**src/rtl/mem_arbiter_pkg.sv**
```systemverilog
// Shared encodings and helpers for the two-port SPI memory arbiter.
package mem_arbiter_pkg;

  // Arbiter FSM states
  localparam logic [1:0] ST_IDLE = 2'd0;
  localparam logic [1:0] ST_BUSY = 2'd1;
  localparam logic [1:0] ST_DONE = 2'd2;

  // Port ownership
  localparam logic PORT_A = 1'b0;
  localparam logic PORT_B = 1'b1;

  // Largest transfer the controller accepts in one transaction
  localparam logic [2:0] MEM_MAX_BYTES = 3'd4;

  // Minimum cycles start_request stays low between transactions, so the
  // controller always falls back to its start state.
  localparam int START_LOW_GAP = 2;

  // Request fields latched at grant and held for the whole transaction
  typedef struct packed {
    logic [31:0] addr;
    logic [2:0]  num_bytes;
    logic        is_write;
    logic [31:0] wdata;
  } mem_req_t;

  // Round-robin pick: on a tie the port that did not go last wins.
  function automatic logic rr_pick(input logic a_req, input logic b_req,
                                   input logic last_owner);
    if (a_req && b_req) return ~last_owner;
    return b_req ? PORT_B : PORT_A;
  endfunction

  // Oversized byte counts are trimmed to what the controller can move.
  function automatic logic [2:0] clamp_bytes(input logic [2:0] n);
    return (n > MEM_MAX_BYTES) ? MEM_MAX_BYTES : n;
  endfunction

endpackage

```
**src/rtl/mem_arbiter.sv**
```systemverilog
// Shares one SPI memory controller between the fetch port (A, read-only)
// and the load/store port (B). Latches the granted request, holds the
// level-based start/done handshake and bounds each transaction by a timeout.
module mem_arbiter
  import mem_arbiter_pkg::*;
#(
  parameter int TIMEOUT_CYCLES = 4095
) (
  input  logic        clk,
  input  logic        rst_n,
  // port A: instruction fetch
  input  logic        a_req,
  input  logic [31:0] a_addr,
  input  logic [2:0]  a_num_bytes,
  output logic        a_done,
  output logic        a_err,
  output logic [31:0] a_rdata,
  // port B: load/store
  input  logic        b_req,
  input  logic [31:0] b_addr,
  input  logic [2:0]  b_num_bytes,
  input  logic        b_is_write,
  input  logic [31:0] b_wdata,
  output logic        b_done,
  output logic        b_err,
  output logic [31:0] b_rdata,
  // controller side
  output logic        mem_start_request,
  output logic [31:0] mem_target_address,
  output logic [2:0]  mem_num_bytes,
  output logic        mem_is_write,
  output logic [31:0] mem_write_value,
  input  logic        mem_request_done,
  input  logic [31:0] mem_target_data
);

  // Wide enough to hold TIMEOUT_CYCLES and still saturate above it.
  localparam int CW = $clog2(TIMEOUT_CYCLES + 2);

  logic [1:0]    state;
  logic          owner;
  logic          last_owner;
  logic          err;
  logic [CW-1:0] cnt;
  logic [CW-1:0] cnt_inc;
  logic          timeout_hit;
  logic          grant_port;
  logic          owner_req;
  mem_req_t      grant_req;
  mem_req_t      lat_q;

  // Grant selection, saturating timeout count and owner's live request
  always_comb begin
    grant_port = rr_pick(a_req, b_req, last_owner);
    if (grant_port == PORT_B)
      grant_req = '{addr: b_addr, num_bytes: clamp_bytes(b_num_bytes),
                    is_write: b_is_write, wdata: b_wdata};
    else
      grant_req = '{addr: a_addr, num_bytes: clamp_bytes(a_num_bytes),
                    is_write: 1'b0, wdata: 32'd0};
    cnt_inc     = (&cnt) ? cnt : cnt + CW'(1);
    timeout_hit = (TIMEOUT_CYCLES != 0) && (cnt_inc == CW'(TIMEOUT_CYCLES));
    owner_req   = (owner == PORT_B) ? b_req : a_req;
  end

  // Arbiter FSM: grant, hold start until done/timeout, wait for release
  always_ff @(posedge clk) begin
    if (!rst_n) begin
      state             <= ST_IDLE;
      owner             <= PORT_A;
      last_owner        <= PORT_A;
      err               <= 1'b0;
      cnt               <= '0;
      lat_q             <= '0;
      mem_start_request <= 1'b0;
      a_rdata           <= 32'd0;
      b_rdata           <= 32'd0;
    end else begin
      case (state)
        ST_IDLE: begin
          if (a_req || b_req) begin
            owner             <= grant_port;
            lat_q             <= grant_req;
            cnt               <= '0;
            err               <= 1'b0;
            mem_start_request <= 1'b1;
            state             <= ST_BUSY;
          end
        end
        ST_BUSY: begin
          // Completion wins over a timeout landing on the same cycle; data
          // is captured even if the owner already dropped its request.
          if (mem_request_done) begin
            if (owner == PORT_B) b_rdata <= mem_target_data;
            else                 a_rdata <= mem_target_data;
            err               <= 1'b0;
            mem_start_request <= 1'b0;
            state             <= ST_DONE;
          end else begin
            cnt <= cnt_inc;
            if (timeout_hit) begin
              err               <= 1'b1;
              mem_start_request <= 1'b0;
              state             <= ST_DONE;
            end
          end
        end
        ST_DONE: begin
          // Leaving DONE only after release guarantees start stays low for
          // at least START_LOW_GAP cycles before the next grant.
          if (!owner_req) begin
            last_owner <= owner;
            state      <= ST_IDLE;
          end
        end
        default: state <= ST_IDLE;
      endcase
    end
  end

  assign mem_target_address = lat_q.addr;
  assign mem_num_bytes      = lat_q.num_bytes;
  assign mem_is_write       = lat_q.is_write;
  assign mem_write_value    = lat_q.wdata;

  // Completion is visible only to the owner and only while it still asks.
  assign a_done = (state == ST_DONE) && (owner == PORT_A) && a_req;
  assign b_done = (state == ST_DONE) && (owner == PORT_B) && b_req;
  assign a_err  = a_done && err;
  assign b_err  = b_done && err;

endmodule
```
**config.mk**
```make
export PLATFORM = asap7
export DESIGN_NAME = mem_arbiter
export DESIGN_NICKNAME = d
export VERILOG_FILES = /design/src/rtl/mem_arbiter_pkg.sv /design/src/rtl/mem_arbiter.sv
export SDC_FILE = /design/constraint.sdc
export NUM_CORES = 1
export LEC_CHECK = 0
export ABC_AREA = 0
export ABC_CLOCK_PERIOD_IN_PS = 730
export BUFFER_PORTS_ARGS = -buffer_cell BUFx2_ASAP7_75t_R
export CORE_UTILIZATION = 30
export CORNER = WC
export DETAILED_ROUTE_END_ITERATION = 8
export SKIP_CTS_REPAIR_TIMING = 1
export SYNTH_ARGS = -nofsm -noshare
export SYNTH_HDL_FRONTEND = slang
export SYNTH_SLANG_ARGS = --single-unit
```
**constraint.sdc**
```tcl
# times in ps, capacitances in fF
create_clock -name clk -period 730 [get_ports clk]
set_input_delay 219 -clock clk [delete_from_list [all_inputs] [get_ports clk]]
set_output_delay 219 -clock clk [all_outputs]
set_load 2 [all_outputs]
```
* Yosys cells after proc, flatten, opt, wreduce, memory -nomap -nowiden
Index checks and enable logic that the tools add are counted.
Operators by class: add/sub/neg operators 1, $lt $le $gt $ge 2, equality and inequality tests 7, muxes and demuxes 25, bitwise gates (word level) 3, reduce and logical (&&, ||, !) cells 18
Operator list (count):
- 68-bit two-way mux | 1
- 13-bit two-way mux | 3
- 13-bit one-hot mux with 2 select lines | 1
- 3-bit AND reduction | 5
- 13-bit by 1-bit adder with 13-bit output, second input constant | 1
- 13-bit by 12-bit equality test with 1-bit output, second input constant | 1
- 13-bit AND reduction | 1
- 1-bit two-way mux | 11
- 2-bit two-way mux | 4
- 1-bit logical AND | 7
- 3-bit > comparator, second input constant | 2
- 3-bit two-way mux | 2
- 2-bit != test, second input constant | 3
- 2-bit one-hot mux with 3 select lines | 1
- 1-bit one-hot mux with 2 select lines | 2
- 2-bit AND reduction | 2
- 3-bit != test, second input constant | 1
- 1-bit NOT | 3
- 2-bit by 1-bit equality test with 1-bit output, second input constant | 1
- 2-bit equality test, second input constant | 1
- 2-bit zero test | 1
- 2-bit nonzero test | 1
- 1-bit logical OR | 1
Storage, ports and cells: flip-flop bits (word level) 151, input bits 140, output and inout port bits 137, word-level logic and storage cells 68

* Depth between registers and ports, before layout
Gate-level depths: netlist of the first run.
word-level depth 6, gate-level depth with buffers 8, gate-level depth less buffers 6

* Least setup slack after synthesis of the first run
Ideal clock, no wire load.
kind in2reg, start in b_req, end reg lat_q, in the netlist mem_num_bytes[0], arrival time 528.4 ps, required time 721.5 ps, setup slack 193.1 ps, stages 8, path buffers 4, path through BUFx5 > NOR2x1 > OR3x1 > BUFx2 > BUFx2 > OR3x1 > OA211x2 > BUFx2
On the way: longest elaborated chain between the ends 4, elaborated cells between the ends (all ways) 7, classes of those cells mux (4); reduce/logical (3)
Ends and longest elaborated chain:
- from (decl) | RTL line mem_arbiter.sv:19 | input logic b_req,
- 1-bit logical AND | RTL line mem_arbiter_pkg.sv:31 | if (a_req && b_req) return ~last_owner;
- 1-bit two-way mux | RTL line mem_arbiter_pkg.sv:31
- 1-bit two-way mux | RTL line mem_arbiter_pkg.sv:32 | return b_req ? PORT_B : PORT_A;
- 68-bit two-way mux | RTL line mem_arbiter.sv:55 | if (grant_port == PORT_B)
- to (signal assigned) | RTL line mem_arbiter.sv:83 | lat_q <= grant_req;
- to (decl) | RTL line mem_arbiter.sv:50 | mem_req_t lat_q;
Several ways; a longest one is shown, not always the timed one. A chain may end at the register's enable or synchronous reset.

* Worst setup path in the final report of the first run
start reg state[1], end out b_err
On the way: longest elaborated chain between the ends 4
Ends and longest elaborated chain:
- from (decl) | RTL line mem_arbiter.sv:40 | logic [1:0] state;
- from (signal assigned) | RTL line mem_arbiter.sv:69 | state <= ST_IDLE;
- from (signal assigned) | RTL line mem_arbiter.sv:87 | state <= ST_BUSY;
- from (signal assigned) | RTL line mem_arbiter.sv:98 | state <= ST_DONE;
- 2-bit equality test | RTL line mem_arbiter.sv:128 | assign b_done = (state == ST_DONE) && (owner == PORT_B) && b_req;
- 1-bit logical AND (2 in a row) | RTL line mem_arbiter.sv:128
- 1-bit logical AND | RTL line mem_arbiter.sv:130 | assign b_err = b_done && err;
- to (decl) | RTL line mem_arbiter.sv:25 | output logic b_err,
No other way between the ends.

==> out/qor.yml, run 1 <==
grt_pass1_wl_um: 4060
m2_length_um: 1030
period_needed_ps: 640
wirelength_um: 2670
place_congestion: 0.550
grt_util_all_layers_pct: 7.29
grt_start_max_net_pins: 87
htreeDepth: 4
max_freq_mhz: 1560
drtIter0Drc: 243
p_leak_uw: 1.69
rsz0062_at_grt: "false"
seq_area_sq_um: 44.0
postSynthCellCount: 913
worst_pin_slew_ps: 261
die-area_sq_um: 438
wl_m4_um: 305
die_x_um: 20.9
avgViaCountPerCell: 6.83
drc_errors: 0
start_kind: "flip-flop"
final.fill_count: 1741
mostFrequentLayoutCells: "BUFx2, DFFHQNx1, INVx1, AND2x2, OA211x2"
synthFlopType: "DFFHQNx1"
placed_cells: 1175
instances_no_fill: 1207
synth.distinct_cells: 32
core_area_sq_um: 351
drive_gt1_share_pct: 52.5
crit_required_ps: 511
rrSetupSlack_ps: 175
avgSynthCellArea_sq_um: 0.118
multiInputGateArea_sq_um: 44.4
maxCapViolCount: 0
dr_wl_m3_um: 1130
vias: 8240
slew_viol_final: 0
async_reset_ff_share_pct: 0
drt_pass1_iterations: 4
hold_violations: 0
ant_nets: 0
rows: 69
syn_nets: 1053
syn_area_sq_um: 107
critPathKind: "flip-flop to output pin"
period_share_pct: 87.6
pwr_density_cell_nw_per_um2: 4150
fin_nets: 1196
wl_per_cell_um: 2.21
globalRouteOverflowTotal: 0
yosys_warnings: 1
ys_seq_area_share_pct: 41.0
synth-seq-cells: 151
crit_fanout: 7
timing.setup.tns_ps: 0
status: "finished, final reports clean"
dp_hpwl_um: 1870
synthToLayoutAreaGrowth_pct: 17.8
fp.dieH_um: 20.9
cts_inserted_buffers: 17
initial_core_util_pct: 30.6
layout.cells.most_common: "BUFx2"
cp_data_arrival_time_ps: 421
cts.sinks: 151
cp-end-kind: "output pin"
setup_viol: 0
root_buffer: "BUFx4"
clkTransAtPathRegs_ps: 25
clk_path_buf_depth: 2
worst_hold_path_type: "flip-flop to flip-flop"
clk_latency_ps: 127
grt_pass1_vias: 7749
relSlewSlack_pct: 18.4
diodes: 0
finalClockSkew_ps: 8.14
io_buffers: 276
cts_tree: "built"
ioPinCount: 277
vdd_drop_max_uv: 1880
per-stage QoR:
stage,total power [uW],utilization (%),worst slack [ps],hold slack (ps),instance area (sq um)
after floorplan,305,-,193,75.6,107
after global placement,326,34.3,143,78.6,120
after detailed placement,326,34.3,140,79.6,120
after CTS,529,36.0,83.5,81.1,126
after global routing,541,36.0,69.8,83.7,126
final,525,36.0,90.3,80.6,126
per-layer routing:
layer / part of all wire, % / vias up / track usage (%)
M7: 0 / - / 0
M6: 0 / 0 / 0
M5: 7.6 / 0 / 3.66
M4: 11 / 184 / 3.74
M3: 42 / 542 / 13.0
M2: 38 / 4284 / 15.8
M1: - / 3230 / -
synthesized netlist by cell type, types with 3 or more instances:
master,number,share of area (%)
OR3x1,47,3.8
AND2x2,112,9.1
AO32x1,35,3.8
OR2x2,3,0.24
BUFx2,159,11
OA211x2,100,11
AND3x1,11,0.90
DFFHQNx1,151,41
NOR2x1,9,0.73
OA21x2,13,1.2
OR5x1,3,0.33
AO21x1,75,6.1
NAND2x1,7,0.57
OR4x1,5,0.48
INVx1,150,6.1
AOI21x1,7,0.76
OR4x2,4,0.43
logic make-up after synthesis:
family                 Yosys count  share of synthesized area [%]
buffers and inverters          316                           17.7
AOI/OAI and AO/OA              238                           23.9
and+or+nand+nor                208                           17.4
DFF                            151                           41.0
power by group:
part	leakage (uW)	switching [uW]	internal, uW	total, uW
clock	0.123	78.4	128	206
sequential	0.403	4.09	213	217
combinational	1.16	49.1	51.0	101
total	1.69	132	391	525
final timing paths:
| path | start | end | cells after the start |
|---|---|---|---|
| max reg2reg | cnt[2] | mem_start_request | 6 |
| min reg2reg | err | err | 1 |
| min | err | err | 1 |
| max | state[1] | b_err | 4 |
worst max-delay path, stage by stage, from the launching register on:
cell	delay, ps
DFFHQNx1	108
INVx1	49
AND2x2	52
AND4x1	48
BUFx2	34
registers in the layout, indices dropped and copies added (netlist names), 2 cells and up:
name                cells
cnt                    13
state                   2
mem_write_value        32
mem_num_bytes           3
a_rdata                32
b_rdata                32
mem_target_address     32
layout make-up:
type,instances,area share (%)
Multi-Input combinational cell,446,35.1
Sequential cell,151,34.8
Timing Repair Buffer,290,16.9
Inverter,150,5.20
Clock buffer,26,4.39
Tap cell,138,3.18
Clock inverter,6,0.392
(Power assumes the default switching activity.)
==> inputs of run 2 (changes only) <==
--- a/config.mk
+++ b/config.mk
@@ -7,11 +7,15 @@
 export LEC_CHECK = 0
 export ABC_AREA = 0
 export ABC_CLOCK_PERIOD_IN_PS = 730
-export BUFFER_PORTS_ARGS = -buffer_cell BUFx2_ASAP7_75t_R
+export CELL_PAD_IN_SITES_DETAIL_PLACEMENT = 0
+export CELL_PAD_IN_SITES_GLOBAL_PLACEMENT = 1
 export CORE_UTILIZATION = 30
 export CORNER = WC
 export DETAILED_ROUTE_END_ITERATION = 8
+export DONT_BUFFER_PORTS = 1
+export PLACE_DENSITY_LB_ADDON = 0.1
 export SKIP_CTS_REPAIR_TIMING = 1
+export SLEW_MARGIN = 30
 export SYNTH_ARGS = -nofsm -noshare
 export SYNTH_HDL_FRONTEND = slang
 export SYNTH_SLANG_ARGS = --single-unit
==> run 2 against run 1 <==
Effect of this change: non-clock buffer count is 275 lower; hold slack worse by 0.058 ps; final cell count decreased by 23%; utilization is 5.9 points lower; combinational power fell by 23%; critical endpoint unchanged; largest cell class unchanged.
==> out/qor.yml, run 2 (synthesized netlist as in run 1, its figures left out) <==
avgViaCountPerCell: 7.73
clk_latency_ps: 128
finalClockSkew_ps: 8.50
io_buffers: 0
hold_violations: 0
place_congestion: 0.556
drc_errors: 0
r2r_cells: 6
grt_util_all_layers_pct: 7.32
cp_num_buf_inv: 1
vias: 7198
layout.cells.most_common: "DFFHQNx1"
fp.dieH_um: 20.9
worst_path_max_delay_cell: "DFFHQNx1"
clkTransAtPathRegs_ps: 24
drtIter0Drc: 204
period_needed_ps: 629
die-area_sq_um: 438
rows: 69
fin_nets: 921
clk_path_buf_depth: 2
mostFrequentLayoutCells: "DFFHQNx1, INVx1, AND2x2, OA211x2, AO21x1"
drive_gt1_share_pct: 35.9
wl_per_cell_um: 2.93
timing.setup.tns_ps: 0
vdd_drop_max_uv: 1380
ioPinCount: 277
worst_pin_slew_ps: 205
root_buffer: "BUFx4"
cts.sinks: 151
critPathKind: "flip-flop to output pin"
instances_no_fill: 931
start_kind: "flip-flop"
worst_hold_path_type: "flip-flop to flip-flop"
grt_start_max_net_pins: 146
period_share_pct: 86.2
slowest_delay_ps: 110
placed_cells: 898
core_area_sq_um: 351
diodes: 0
cp_num_cells: 3
cp_data_arrival_time_ps: 410
grt_pass1_wl_um: 3910
whs_path_depth: 1
max_freq_mhz: 1590
wirelength_um: 2730
cp-end-kind: "output pin"
p_leak_uw: 1.29
grt_pass1_vias: 6575
hold-worst-slack_ps: 80.6
dp_hpwl_um: 1920
worstPathCellList: "INVx1 > AND2x2 > AND4x1"
synthToLayoutAreaGrowth_pct: -1.38
slew_viol_final: 0
die_x_um: 20.9
drt_pass1_iterations: 4
status: "finished, final reports clean"
maxCapViolCount: 0
cts_inserted_buffers: 17
critPathTopFamily: "simple AND/OR/NAND/NOR gates"
crit_required_ps: 511
ant_nets: 0
initial_core_util_pct: 30.6
htreeDepth: 4
rsz0062_at_grt: "false"
pwr_density_cell_nw_per_um2: 4440
globalRouteOverflowTotal: 0
setup_viol: 0
cts_tree: "built"
crit_fanout: 7
relSlewSlack_pct: 35.9
-- run 2: stage by stage --
| step | util, % | instance area (sq um) | total power, uW | setup slack (ps) |
|---|---|---|---|---|
| after floorplan | - | 107 | 305 | 193 |
| after global placement | 28.4 | 99.9 | 300 | 166 |
| after detailed placement | 28.5 | 100 | 301 | 168 |
| after CTS | 30.0 | 105 | 473 | 98.1 |
| after global routing | 30.2 | 106 | 485 | 81.4 |
| final | 30.2 | 106 | 470 | 101 |
-- run 2: layout make-up --
type	instances	area, sq um
clock inverters	9	0.962
clock buffers	22	4.21
flip-flops and latches	151	44.0
multi-input cells	446	44.4
inverters	150	6.58
fillers	1604	245
repair buffers	15	1.68
well taps	138	4.02
-- run 2: power by group --
group	leakage (uW)	switching, uW	total, uW	internal, uW
clock	0.0978	77.2	175	97.6
combinational	0.791	41.9	77.9	35.2
sequential	0.403	4.02	217	213
-- run 2: worst paths after layout --
kind,slack [ps],startpoint,to
max,101,state[1],b_err
min,81,err,err
max reg2reg,182,cnt[2],mem_start_request
min reg2reg,81,err,err
-- run 2: per-layer routing --
| metal | global-route usage [%] | vias to the layer above | routed length [um] |
|---|---|---|---|
| M1 | - | 2679 | - |
| M2 | 15.0 | 3730 | 989 |
| M3 | 12.2 | 582 | 1080 |
| M4 | 5.50 | 205 | 416 |
| M5 | 3.83 | 2 | 245 |
| M6 | 0 | 0 | 0 |
| M7 | 0 | - | 0 |
